`config.mk`:
```
export PLATFORM = ihp-sg13g2
export DESIGN_NAME = udma_spi_slave_if
export DESIGN_NICKNAME = d
export VERILOG_FILES = /design/src/rtl/udma_spi_slave_if.sv
export SDC_FILE = /design/constraint.sdc
export NUM_CORES = 1
export LEC_CHECK = 0
export ABC_AREA = 1
export BUFFER_PORTS_ARGS = -buffer_cell sg13g2_buf_4
export CAP_MARGIN = 15
export CORE_MARGIN = 35
export CORE_UTILIZATION = 30
export CTS_CLUSTER_SIZE = 4
export DETAILED_ROUTE_END_ITERATION = 8
export HOLD_SLACK_MARGIN = 0.06
export PLACE_DENSITY = 0.49
export SLEW_MARGIN = 20
export SYNTH_ARGS = -nofsm -noshare
export SYNTH_HDL_FRONTEND = slang
export SYNTH_SLANG_ARGS = --single-unit
```
`constraint.sdc`:
```
create_clock -name sys_clk_i -period 1 [get_ports sys_clk_i]
set_input_delay 0.05 -clock sys_clk_i [delete_from_list [all_inputs] [get_ports sys_clk_i]]
set_output_delay 0.05 -clock sys_clk_i [all_outputs]
set_load 0.01 [all_outputs]
```
`src/rtl/udma_spi_slave_if.sv`:
```
// SPI mode-0 target endpoint: oversamples SCK/CSN/MOSI, deserialises RX bytes onto a
// valid/ready stream and serialises a one-byte-buffered TX stream onto MISO.
module udma_spi_slave_if #(
  parameter int         SYNC_STAGES = 2,
  parameter logic [7:0] IDLE_DATA   = 8'hFF
) (
  input  logic       sys_clk_i,
  input  logic       rst_i,
  input  logic       spi_clk_i,
  input  logic       spi_csn_i,
  input  logic       spi_mosi_i,
  output logic       spi_miso_o,
  output logic       spi_miso_oe_o,
  output logic [7:0] rx_data_o,
  output logic       rx_valid_o,
  input  logic       rx_ready_i,
  input  logic [7:0] tx_data_i,
  input  logic       tx_valid_i,
  output logic       tx_ready_o,
  output logic       busy_o,
  output logic       overflow_o,
  output logic       underrun_o,
  output logic       frame_err_o
);

  localparam int DATA_W = 8;

  typedef enum logic {IDLE, ACTIVE} state_t;

  state_t state, state_next;

  logic [SYNC_STAGES-1:0] sck_sync, csn_sync, mosi_sync;
  logic                   sck_prev, csn_prev;
  logic                   sck_s, csn_s, mosi_s;
  logic                   sck_rise, sck_fall, csn_assert, csn_deassert;

  logic [2:0]        bit_cnt;
  logic [DATA_W-2:0] rx_shift;
  logic [DATA_W-1:0] tx_shift;
  logic [DATA_W-1:0] buf_data;
  logic              buf_full;

  logic              frame_start, frame_end, rise_act, fall_act;
  logic              byte_done, load_tx, rx_accept, frame_err, buf_wr;
  logic [DATA_W-1:0] load_byte;

  // CSN synchroniser resets to "asserted" so a CSN already low at reset release
  // produces no assert strobe; the resulting deassert strobe is ignored in IDLE.
  always_ff @(posedge sys_clk_i or posedge rst_i) begin
    if (rst_i) begin
      sck_sync <= '0;
      csn_sync <= '0;
      sck_prev <= 1'b0;
      csn_prev <= 1'b0;
    end else begin
      sck_sync <= {sck_sync[SYNC_STAGES-2:0], spi_clk_i};
      csn_sync <= {csn_sync[SYNC_STAGES-2:0], spi_csn_i};
      sck_prev <= sck_s;
      csn_prev <= csn_s;
    end
  end

  always_ff @(posedge sys_clk_i) begin
    mosi_sync <= {mosi_sync[SYNC_STAGES-2:0], spi_mosi_i};
  end

  assign sck_s        = sck_sync[SYNC_STAGES-1];
  assign csn_s        = csn_sync[SYNC_STAGES-1];
  assign mosi_s       = mosi_sync[SYNC_STAGES-1];
  assign sck_rise     = sck_s & ~sck_prev;
  assign sck_fall     = ~sck_s & sck_prev;
  assign csn_assert   = ~csn_s & csn_prev;
  assign csn_deassert = csn_s & ~csn_prev;

  // ---- frame control ----
  always_ff @(posedge sys_clk_i or posedge rst_i) begin
    if (rst_i) state <= IDLE;
    else       state <= state_next;
  end

  always_comb begin
    state_next  = state;
    frame_start = 1'b0;
    frame_end   = 1'b0;
    rise_act    = 1'b0;
    fall_act    = 1'b0;
    case (state)
      IDLE: begin
        if (csn_assert) begin
          state_next  = ACTIVE;
          frame_start = 1'b1;
        end
      end
      ACTIVE: begin
        rise_act = sck_rise;
        fall_act = sck_fall;
        if (csn_deassert) begin
          state_next = IDLE;
          frame_end  = 1'b1;
        end
      end
      default: state_next = IDLE;
    endcase
  end

  // A rise coinciding with deassert completes its byte before the frame closes.
  assign byte_done = rise_act && (bit_cnt == 3'd7);
  assign frame_err = frame_end && (rise_act ? (bit_cnt != 3'd7) : (bit_cnt != 3'd0));
  assign load_tx   = frame_start || byte_done;
  assign load_byte = buf_full ? buf_data : IDLE_DATA;
  assign rx_accept = byte_done && (!rx_valid_o || rx_ready_i);
  assign buf_wr    = tx_valid_i && !buf_full;

  assign tx_ready_o    = ~buf_full;
  assign busy_o        = (state == ACTIVE);
  assign spi_miso_oe_o = busy_o;

  // ---- registered control and status ----
  always_ff @(posedge sys_clk_i or posedge rst_i) begin
    if (rst_i) begin
      bit_cnt     <= 3'd0;
      rx_data_o   <= '0;
      rx_valid_o  <= 1'b0;
      buf_full    <= 1'b0;
      spi_miso_o  <= 1'b0;
      overflow_o  <= 1'b0;
      underrun_o  <= 1'b0;
      frame_err_o <= 1'b0;
    end else begin
      overflow_o  <= byte_done && !rx_accept;
      underrun_o  <= load_tx && !buf_full;
      frame_err_o <= frame_err;

      if (frame_start || frame_end) bit_cnt <= 3'd0;
      else if (rise_act)            bit_cnt <= bit_cnt + 3'd1;

      if (rx_accept) begin
        rx_data_o  <= {rx_shift, mosi_s};
        rx_valid_o <= 1'b1;
      end else if (rx_ready_i) begin
        rx_valid_o <= 1'b0;
      end

      // A write in the same cycle as a load refills the buffer with the new byte.
      if (buf_wr)       buf_full <= 1'b1;
      else if (load_tx) buf_full <= 1'b0;

      if (frame_start)    spi_miso_o <= load_byte[DATA_W-1];
      else if (frame_end) spi_miso_o <= 1'b0;
      else if (fall_act)  spi_miso_o <= tx_shift[DATA_W-1];
    end
  end

  // ---- shift datapath ----
  // At frame start the MSB goes straight to MISO; at a byte boundary the full byte
  // is kept so the following SCK fall presents its MSB.
  always_ff @(posedge sys_clk_i) begin
    if (rise_act) rx_shift <= {rx_shift[DATA_W-3:0], mosi_s};

    if (buf_wr) buf_data <= tx_data_i;

    if (frame_start)    tx_shift <= {load_byte[DATA_W-2:0], 1'b0};
    else if (byte_done) tx_shift <= load_byte;
    else if (fall_act)  tx_shift <= {tx_shift[DATA_W-2:0], 1'b0};
  end

endmodule
```
==> results of run 1 <==
## flip-flops by register name, indices dropped and copies added (netlist names), 2 cells and up
register   flops
mosi_sync      2
sck_sync       2
bit_cnt        3
rx_shift       7
rx_data_o      8
buf_data       8
tx_shift       8
csn_sync       2
## logic make-up after synthesis
kind of cell	after synthesis
simple gates	109
flops	49
buf+inv	37
compound gates	25
mux	9
other cells	1
## layout by cell type, fill, tap and decap left out, drive strengths merged
master and n:
buf 73, nand2 50, dfrbpq 49, inv 33, tiehi 25, nor2 21
o21ai 19, nor2b 15, dlygate4sd3 13, nand3 10, nand2b 9, mux2 9
a21oi 4, nor3 3, nand3b 1, a22oi 1, a221oi 1
## power by group through the flow
| stage | clock network (mW) | registers [mW] | logic (mW) |
|---|---|---|---|
| 2_1_floorplan | 0 | 3.42 | 0.698 |
| 3_5_place_dp | 0 | 3.46 | 0.957 |
| 6_report | 0.802 | 3.42 | 1.01 |
| 3_3_place_gp | 0 | 3.45 | 0.950 |
| 5_1_grt | 0.918 | 3.46 | 1.14 |
| 4_1_cts | 0.853 | 3.42 | 0.998 |
## timing repair
| item | CTS | global route |
|---|---|---|
| hold buffers | 13 | 0 |
| endpoints found under the hold margin | 14 | 0 |
| setup buffers | 0 | 10 |
| setup endpoints to repair | 5 | 13 |
| resized for setup | 3 | 12 |
| pin swaps | 1 | 2 |
## worst max-delay path, cell delays in order, from the launching register on
cell	delay, ns
dfrbpq_2	0.21
nand2_2	0.06
nor2_2	0.09
buf_1	0.10
buf_8	0.09
buf_8	0.08
nor2_1	0.04
a221oi_1	0.13
## worst max-delay path by stage
stage and endpoint:
4_1_cts tx_shift[3], 3_3_place_gp tx_shift[0], 3_5_place_dp tx_shift[0], 6_report frame_err_o
2_1_floorplan tx_shift[2], 5_1_grt tx_shift[1]
## layout make-up
cell class | instances | area, µm²
Clock buffer | 9 | 130.6
Inverter | 26 | 147.0
Fill cell | 780 | 7356
Tie cell | 25 | 181.4
Clock inverter | 7 | 38.10
Timing Repair Buffer | 77 | 988.8
Multi-Input combinational cell | 143 | 1330
Sequential cell | 49 | 2404
## through the flow
step | setup WS (ns) | area, µm² | power (mW) | util
final | 0.04644 | 5220 | 5.234 | 0.4151
after global placement | -0.007853 | 4694 | 4.403 | 0.3733
after detailed placement | -0.02010 | 4694 | 4.418 | 0.3733
after global routing | -0.05768 | 5220 | 5.518 | 0.4151
after floorplan | 0.04233 | 4144 | 4.115 | -
after CTS | 0.008267 | 5082 | 5.275 | 0.4041
## metal layers
layer,vias to the layer above,track usage,wire length (µm)
Metal1,942,-,-
Metal2,676,0.05813,3188
Metal3,14,0.05188,3345
Metal4,0,0,96
Metal5,-,0,0
==> impl_results.md, run 1 <==
- Status: finished, final reports clean
- Largest net degree at the start of global routing: 9
- Clock power share: 0.153
- Worst hold path startpoint: tx_valid_i
- Worst hold path class: input port to flip-flop
- Kind of critical path: flip-flop to flip-flop
- Avg Inst Size Synth: 17.26 µm²
- RePlAce Congestion: 0.4859
- CTS Buf Count: 9
- Routed WL per cell: 19.73 µm
- Vias in the first global route: 1760
- Via Count: 1632
- Nets: 346
- Layout Skew: 0.007435 ns
- Compound-Gate Fraction of Synth Area: 0.05895
- Post-DRT Antenna Nets: 0
- Gr usage total: 0.02740
- Final wirelength: 6.630 mm
- Sw power: 1.059 mW
- Gate Count Post-Synth: 230
- Die W: 185.0 µm
- Hold Slack: 0.1202 ns
- Synth top cells by count: 49 x dfrbpq_1, 47 x nand2_1, 25 x inv_1, 20 x nor2_1, 19 x o21ai_1
- Inst Count DP: 297
- Worst reg2reg startpoint: busy_o
- CP Launch Type: flip-flop
- Worst Hold Depth: 4
- Post-synth top area cell: dfrbpq_1
- First-pass GRT wire length: 10.40 mm
- # Taps: 0
- Combinational Power Share: 0.193
- CTS H-tree lvls: 3
- Syn-to-layout area delta: 31.49%
- Max-fanout violation count: 0
- Full die area: 0.03424 mm²
- Sequential power share: 0.653
- Final worst-path cycle share: 0.9536
- Worst-Skew Late Latency: 0.23 ns
- Critical Path AT: 1.04 ns
- DR vias/cell: 4.857
- CTS clock-pin slew for the worst setup and hold paths: 0.05 ns
- CP required: 1.09 ns
- Area contributors post-synth: dfrbpq_1 60%, nand2_1 8.6%, o21ai_1 4.3%, mux2_1 4.1%, nor2_1 3.7%
- Simple-gate share of the synthesized area: 0.2249
- P_int: 4.174 mW
- # DRC: 0
- Predominant post-synthesis flop cell: dfrbpq_1
- RSZ-0062 raised after global routing: yes
- Buffers on Ports: 30
- Critical path startpoint: busy_o
- Setup violations, final: 0
- Finished Layout Cells: 336
- Reg2reg setup slack: 0.05 ns
- CTS tree: built
- Root Buffer: buf_4
- N_diodes: 0
- Achievable frequency: 1049 MHz
- Core area: 0.01258 mm²
- Main combinational cell family by area after synthesis: simple AND/OR/NAND/NOR gates
- Row count: 29
- Final Max Slew Viols: 0
- Num Clock Sinks: 49
- #FFs+latches synth: 49
- Power per cell area: 1003 mW/mm²
- Die H: 185.0 µm
- Net Sw Frac: 0.2023
- Xor/xnor share of the synthesized area: 0
- Share of layout cells above drive strength 1: 0.2083
- I/O pins: 31
- Maximum fanout along the worst path: 8
- R2r worst-path depth: 7
- CP endpoint kind: flip-flop
- Warnings from Yosys: 1
- Slew @ Worst Pin: 0.2473 ns
- Hold Fails Final Rpt: 0
- Remaining global-route overflow: 0
- Initial Utilization: 0.3157
- Hpwl dp: 5.033 mm
- Cell Area, Synth: 0.003970 mm²
- Most frequent cell after synthesis: dfrbpq_1
- Slew headroom: 0.9014
- Total negative slack: 0 ns
- Leakage power: 489.9 nW
- Peak VDD IR: 7892 µV
- Worst Hold Path EP: buf_full
- Top cell type's share of synthesized area: 0.6047
- Initial DRC Count: 57
- Mux share of post-synthesis cell area: 0.04113
- DRT Pass-1 Iters: 4
- Worst-case clock buffer depth: 2
- Reg2reg end: frame_err_o
- Unique masters post-synth: 23
- Initial antenna violation count: 0
- Fin crit period: 0.9536 ns
- Max-Cap Viols: 0
- Post-synthesis sequential area ratio: 0.6047
(Power assumes the default switching activity.)
==> run 2: changes to the inputs <==
--- a/config.mk
+++ b/config.mk
@@ -5,9 +5,8 @@
 export SDC_FILE = /design/constraint.sdc
 export NUM_CORES = 1
 export LEC_CHECK = 0
-export ABC_AREA = 1
 export BUFFER_PORTS_ARGS = -buffer_cell sg13g2_buf_4
-export CAP_MARGIN = 15
+export CAP_MARGIN = 20
 export CORE_MARGIN = 35
 export CORE_UTILIZATION = 30
 export CTS_CLUSTER_SIZE = 4
==> run 2 against run 1 <==
  * Clock power fell by 2%
  * Design area fell by 7.1%
  * Synthesized cell count fell by 27%
  * Core utilization fell by 0.17 points
  * Global-route usage fell by 0.15 points
  * Critical path type unchanged
==> impl_results.md, run 2 <==
- Total power: 4.947 mW (-5.5%)
- Die W: 181.2 µm (-2.1%)
- Max-Cap Viols: 0 (unchanged)
- Worst-Skew Late Latency: 0.24 ns (about the same)
- Total negative slack: 0 ns (unchanged)
- Reg2reg end: tx_shift[1]
- Area contributors post-synth: dfrbpq_1 65%, mux2_1 11%, a221oi_1 2.7%, nor3_1 2.7%, o21ai_1 2.4%
- Routed WL per cell: 22.55 µm (+14%)
- Post-synthesis sequential area ratio: 0.6476 (+0.04291)
- Final Max Slew Viols: 0 (unchanged)
- DR vias/cell: 5.030 (+3.6%)
- Unique masters post-synth: 25 (+8.7%)
- Clock power share: 0.159 (+0.006)
- RePlAce Congestion: 0.4776 (-1.7%)
- Net Sw Frac: 0.1807 (-0.02154)
- I/O pins: 31 (unchanged)
- Predominant post-synthesis flop cell: dfrbpq_1
- Combinational Power Share: 0.153 (-0.040)
- Via Count: 1353 (-17%)
- Most frequent cells in the layout: 46 x dfrbpq_1, 40 x buf_4, 25 x tiehi
- Initial Utilization: 0.3159 (about the same)
- Crit path to: tx_shift[1]
- First-pass GRT wire length: 9.259 mm (-11%)
- WP buf/inv: 2 (-1)
- Maximum fanout along the worst path: 6 (-2)
- Critical Path AT: 1.06 ns (+0.02 ns)
- Post-synth top area cell: dfrbpq_1
- Placed Area: 0.004434 mm² (-5.5%)
- Die H: 181.2 µm (-2.1%)
- Cell area after layout: 0.004852 mm² (-7.1%)
- Worst hold path class: input port to flip-flop
- Slew headroom: 0.9037 (+0.002355)
- CP Depth: 6 (-1)
- Num Clock Sinks: 49 (unchanged)
- Warnings from Yosys: 1 (unchanged)
- Initial antenna violation count: 0 (unchanged)
- CP endpoint kind: flip-flop
- Worst reg2reg startpoint: busy_o
- RSZ-0062 raised after global routing: yes
- Full die area: 0.03282 mm² (-4.2%)
- Vias in the first global route: 1449 (-18%)
- Most frequent cell after synthesis: dfrbpq_1
- Commonest non-fill, non-tap cell in the layout: dfrbpq_1
- Sequential power share: 0.689 (+0.036)
- Family with the most delay on the worst path: simple AND/OR/NAND/NOR gates
- Share of layout cells above drive strength 1: 0.1933 (-0.01502)
- Syn-to-layout area delta: 30.89%
- Biggest regs: buf_data (8), rx_data_o (8), tx_shift (8)
- Top cell type's share of synthesized area: 0.6476 (+0.04291)
- Final wirelength: 6.065 mm (-8.5%)
- Worst-case clock buffer depth: 2 (unchanged)
- Power per cell area: 1020 mW/mm² (+1.7%)
- P_int: 4.052 mW (-2.9%)
- Reg2reg setup slack: 0.05 ns (about the same)
- Slew @ Worst Pin: 0.2414 ns (-0.005905 ns)
- DRT Pass-1 Iters: 4 (unchanged)
- Sw power: 0.8940 mW (-16%)
- Critical path startpoint: busy_o
- Row count: 28 (-3.4%)
- Buffers on Ports: 30 (unchanged)
- Hpwl dp: 4.831 mm (-4.0%)
- Final worst-path cycle share: 0.9502 (-0.003390)
- CP Launch Type: flip-flop
- CTS clock-pin slew for the worst setup and hold paths: 0.05 ns (about the same)
- Gate Count Post-Synth: 167 (-27%)
- Nets: 279 (-19%)
- # DRC: 0 (unchanged)
- Leakage power: 455.1 nW (-7.1%)
- CTS tree: built
- Post-DRT Antenna Nets: 0 (unchanged)
- Remaining global-route overflow: 0 (unchanged)
- Crit path cell chain: nand3b_1 > buf_2 > buf_4 > nor3_1 > a221oi_1 > o21ai_1
- CTS H-tree lvls: 3 (unchanged)
- Fin crit period: 0.9502 ns (-0.003390 ns)
- #FFs+latches synth: 49 (unchanged)
- Worst path slowest cell: dfrbpq_2
- Slowest cell delay on critical path: 0.21 ns (about the same)
- Achievable frequency: 1052 MHz (+0.36%)
- Root Buffer: buf_4
- Kind of critical path: flip-flop to flip-flop
- Core area: 0.01174 mm² (-6.7%)
- R2r worst-path depth: 6 (-1)
- Cell Area, Synth: 0.003707 mm² (-6.6%)
- Layout Skew: 0.004110 ns (-0.003324 ns)
- Layout Utilization: 0.4134 (-0.001672)
- Hold Fails Final Rpt: 0 (unchanged)
- # Taps: 0 (unchanged)
- Avg Inst Size Synth: 22.20 µm² (+29%)
- Largest net degree at the start of global routing: 9 (unchanged)
- N_diodes: 0 (unchanged)
- CTS Buf Count: 9 (unchanged)
- Gr usage total: 0.02587 (-0.001537)
- Max-fanout violation count: 0 (unchanged)
- Peak VDD IR: 8361 µV (+5.9%)
- Setup violations, final: 0 (unchanged)
- CP required: 1.11 ns (+0.02 ns)
- Status: finished, final reports clean
- # fillers: 737 (-5.5%)
- Initial DRC Count: 44 (-23%)
- Synth top cells by count: 49 x dfrbpq_1, 23 x mux2_1, 13 x inv_1, 11 x nor2_1, 11 x nor3_1
-- run 2: logic make-up (layout without fill, tap and decap cells) --
family,count (synthesis),in the layout,share of synthesized area
multiplexers,23,23,0.1126
flip-flops,49,49,0.6476
other,1,25,0.001958
AO/OA/AOI/OAI,19,19,0.05776
XOR/XNOR,3,3,0.01175
AND/OR/NAND/NOR,51,51,0.1233
buffers and inverters,21,99,0.04503
-- run 2: layout make-up --
type                    instances  area, µm²  area share
clock buffers                   9      130.6     0.02693
clock inverters                 7      38.10    0.007853
flip-flops and latches         49       2406      0.4959
repair buffers                 70      892.7      0.1840
multi-input cells              96       1132      0.2334
tie cells                      25      181.4     0.03740
inverters                      13      70.76     0.01458
-- run 2: layer usage --
metal   GRT usage  wire, µm
Metal2    0.06248      3190
Metal3    0.04294      2844
Metal4          0        31
Metal5          0         0
-- run 2: repair_timing --
action / in CTS / in global routing
hold buffers: 12 / 1
gates resized for setup: 0 / 4
setup endpoints to repair: 1 / 2
gates cloned: 0 / 0
setup buffers: 1 / 2
endpoints found under the hold margin: 12 / 1
pin swaps: 0 / 7
-- run 2: how the worst min path moves through the flow --
stage | cells past startpoint | to | slack, ns | from
floorplan | 0 | csn_sync[0] | 0.08 | spi_csn_i
global placement | 1 | csn_sync[0] | 0.14 | spi_csn_i
detailed placement | 1 | csn_sync[0] | 0.14 | spi_csn_i
CTS | 2 | busy_o | 0.06 | rst_i
global route | 4 | buf_full | 0.13 | tx_valid_i
finish | 4 | buf_full | 0.13 | tx_valid_i
-- run 2: power by group through the flow --
| stage | combinational, mW | clock [mW] | sequential (mW) |
|---|---|---|---|
| 2_1_floorplan | 0.523 | 0 | 3.40 |
| 3_3_place_gp | 0.734 | 0 | 3.46 |
| 3_5_place_dp | 0.736 | 0 | 3.45 |
| 4_1_cts | 0.770 | 0.826 | 3.42 |
| 5_1_grt | 0.847 | 0.897 | 3.45 |
| 6_report | 0.756 | 0.784 | 3.41 |
-- run 2: worst register-to-register path: cells and delay by family (launching register included) --
kind | cells | stage delay (ns)
flip-flops | 1 | 0.21
buffers and inverters | 2 | 0.21
AND/OR/NAND/NOR | 2 | 0.24
AO/OA/AOI/OAI | 2 | 0.16
-- run 2: per-stage QoR --
| stage | worst slack, ns | cells | hold slack (ns) |
|---|---|---|---|
| detailed placement | -0.008430 | 237 | 0.1423 |
| floorplan | 0.004330 | 191 | 0.08223 |
| CTS | 0.02685 | 266 | 0.06071 |
| finish | 0.04983 | 269 | 0.1286 |
| global placement | 0.04109 | 237 | 0.1425 |
| global route | -0.006215 | 269 | 0.1299 |
==> run 3: changes to the inputs <==
--- a/config.mk
+++ b/config.mk
@@ -13,6 +13,7 @@
 export DETAILED_ROUTE_END_ITERATION = 8
 export HOLD_SLACK_MARGIN = 0.06
 export PLACE_DENSITY = 0.49
+export RECOVER_POWER = 100
 export SLEW_MARGIN = 20
 export SYNTH_ARGS = -nofsm -noshare
 export SYNTH_HDL_FRONTEND = slang
==> run 3 against run 2 <==
  * Worst setup slack barely moved
  * Core utilization fell by 0.94 points
  * Via count fell by 0.15%
  * Register-to-register slack barely moved
  * Fmax barely moved
  * Clock-buffer cell count did not move
  * Non-clock buffer count did not move
  * Wire length rose by 0.13%
  * Clock skew barely moved
  * Hold slack barely moved
  * Power fell by 0.63%
  * Final cell count did not move
  * Highest routed layer unchanged
==> impl_results.md, run 3 (synthesized netlist as in run 2, its figures left out) <==
- Inst Count DP: 237 (unchanged)
- Fin crit period: 0.9504 ns (+0.0002201 ns)
- WP buf/inv: 2 (unchanged)
- Peak VDD IR: 7850 µV (-6.1%)
- Family with the most delay on the worst path: simple AND/OR/NAND/NOR gates
- Biggest regs: buf_data (8), rx_data_o (8), tx_shift (8)
- Clock power share: 0.160 (about the same)
- Share of layout cells above drive strength 1: 0.1190 (-0.07435)
- Num Clock Sinks: 49 (unchanged)
- Core area: 0.01174 mm² (unchanged)
- Commonest non-fill, non-tap cell in the layout: dfrbpq_1
- Finished Layout Cells: 269 (unchanged)
- Register area: 0.002406 mm² (unchanged)
- Status: finished, final reports clean
- Slew @ Worst Pin: 0.2414 ns (+0.00005817 ns)
- CTS clock-pin slew for the worst setup and hold paths: 0.05 ns (about the same)
- N_diodes: 0 (unchanged)
- Critical Path AT: 1.06 ns (about the same)
- Worst Hold Path EP: buf_full
- DR top layer: Metal4
- DR vias/cell: 5.022 (-0.15%)
- Max-Cap Viols: 0 (unchanged)
- Worst path slowest cell: dfrbpq_2
- Most frequent cells in the layout: 46 x dfrbpq_1, 35 x buf_1, 25 x tiehi
- Reg2reg setup slack: 0.05 ns (about the same)
- Metal3 wire length: 2.833 mm (-0.39%)
- DRT Metal2 WL: 3.209 mm (+0.60%)
- Final Worst Setup Slack: 0.04961 ns (-0.0002201 ns)
- RePlAce Congestion: 0.4776 (unchanged)
- CP Launch Type: flip-flop
- # fillers: 743 (+0.81%)
- Routed WL per cell: 22.58 µm (+0.13%)
- Power per cell area: 1037 mW/mm² (+1.7%)
- Nets: 279 (unchanged)
- Reg2reg end: tx_shift[1]
- Multi-input logic area: 0.001132 mm² (unchanged)
- Routed wl Metal4: 30 µm (-3.2%)
- R2r worst-path depth: 6 (unchanged)
- CP endpoint kind: flip-flop
- Full die area: 0.03282 mm² (unchanged)
- Sequential power share: 0.693 (+0.004)
- CP required: 1.11 ns (about the same)
- Achievable frequency: 1052 MHz (about the same)
- Die W: 181.2 µm (unchanged)
- Max-fanout violation count: 0 (unchanged)
- Slowest cell delay on critical path: 0.21 ns (about the same)
- Vias in the first global route: 1449 (unchanged)
- Cell area after layout: 0.004741 mm² (-2.3%)
- Worst Hold Depth: 4 (unchanged)
- RSZ-0062 raised after global routing: yes
- Dpl ws: -0.008430 ns (unchanged)
- DRT Pass-1 Iters: 4 (unchanged)
- Worst-case clock buffer depth: 2 (unchanged)
- # DRC: 0 (unchanged)
- Via Count: 1351 (-0.15%)
- First-pass GRT wire length: 9.259 mm (unchanged)
- Initial antenna violation count: 0 (unchanged)
- Leakage power: 458.0 nW (+0.64%)
- Root Buffer: buf_4
- Die H: 181.2 µm (unchanged)
- Final worst-path cycle share: 0.9504 (about the same)
- Combinational Power Share: 0.148 (-0.005)
- Layout Skew: 0.004113 ns (+0.000002390 ns)
- CTS H-tree lvls: 3 (unchanged)
- Largest net degree at the start of global routing: 9 (unchanged)
- Kind of critical path: flip-flop to flip-flop
- Syn-to-layout area delta: 27.90%
- CTS Buf Count: 9 (unchanged)
- Sw power: 0.8917 mW (-0.26%)
- Initial Utilization: 0.3159 (unchanged)
- Net Sw Frac: 0.1814 (+0.0006701)
- I/O pins: 31 (unchanged)
- Final Max Slew Viols: 0 (unchanged)
- Initial DRC Count: 44 (unchanged)
- Row count: 28 (unchanged)
- Worst hold path class: input port to flip-flop
- Worst hold path startpoint: tx_valid_i
- Worst reg2reg startpoint: busy_o
- # Taps: 0 (unchanged)
- Setup violations, final: 0 (unchanged)
- Worst-Skew Late Latency: 0.24 ns (about the same)
- Total power: 4.915 mW (-0.63%)
- CTS tree: built
- Maximum fanout along the worst path: 6 (unchanged)
- P_int: 4.023 mW (-0.71%)
- Remaining global-route overflow: 0 (unchanged)
- Buffers on Ports: 30 (unchanged)
- Gr usage total: 0.02587 (unchanged)
- Slew headroom: 0.9037 (about the same)
- Final wirelength: 6.073 mm (+0.13%)
- Crit path cell chain: nand3b_1 > buf_2 > buf_4 > nor3_1 > a221oi_1 > o21ai_1
- Hpwl dp: 4.831 mm (unchanged)
- Placed Area: 0.004434 mm² (unchanged)
- Post-DRT Antenna Nets: 0 (unchanged)
- Hold Slack: 0.1283 ns (-0.0003050 ns)
- Hold Fails Final Rpt: 0 (unchanged)
## run 3: power groups by stage
stage	logic [mW]	registers [mW]	clock network, mW
2_1_floorplan	0.523	3.40	0
3_3_place_gp	0.734	3.46	0
3_5_place_dp	0.736	3.45	0
4_1_cts	0.770	3.42	0.826
5_1_grt	0.816	3.45	0.897
6_report	0.725	3.41	0.784
## run 3: layout make-up
class | count | share of cell area
inverter | 13 | 0.01493
clock inverter | 7 | 0.008037
tie | 25 | 0.03827
multi-input combinational | 96 | 0.2388
clock buffer | 9 | 0.02755
timing repair buffer | 70 | 0.1649
sequential | 49 | 0.5075
## run 3: timing repair
| action | CTS | global route |
|---|---|---|
| setup endpoints to repair | 1 | 2 |
| hold buffers | 12 | 1 |
| hold endpoints to repair | 12 | 1 |
| setup buffers | 1 | 2 |
| pin swaps | 0 | 7 |
| gates resized for setup | 0 | 4 |
## run 3: metrics by stage
stage | util | setup TNS (ns)
floorplan | - | 0
global route | 0.4040 | -0.006626
detailed placement | 0.3779 | -0.008430
CTS | 0.4102 | 0
global placement | 0.3779 | 0
finish | 0.4040 | 0
## run 3: routing by layer
metal,vias to the layer above,global-route usage
Metal3,6,0.04294
Metal2,564,0.06248
Metal4,0,0
Metal1,781,-
Metal5,-,0
## run 3: how the worst max path moves through the flow
stage,startpoint,to,slack [ns],depth (start not counted)
CTS,sck_prev,tx_shift[1],0.03,5
global route,bit_cnt[2],tx_shift[1],-0.006,5
global placement,busy_o,tx_shift[1],0.04,5
finish,busy_o,tx_shift[1],0.05,6
detailed placement,busy_o,tx_shift[1],-0.008,5
floorplan,busy_o,rx_data_o[0],0.004,7
## run 3: worst register-to-register path: cells and delay by family (launching register included)
family | cells | stage delay, ns
buffers and inverters | 2 | 0.21
DFF | 1 | 0.21
AOI/OAI and AO/OA | 2 | 0.16
and+or+nand+nor | 2 | 0.24
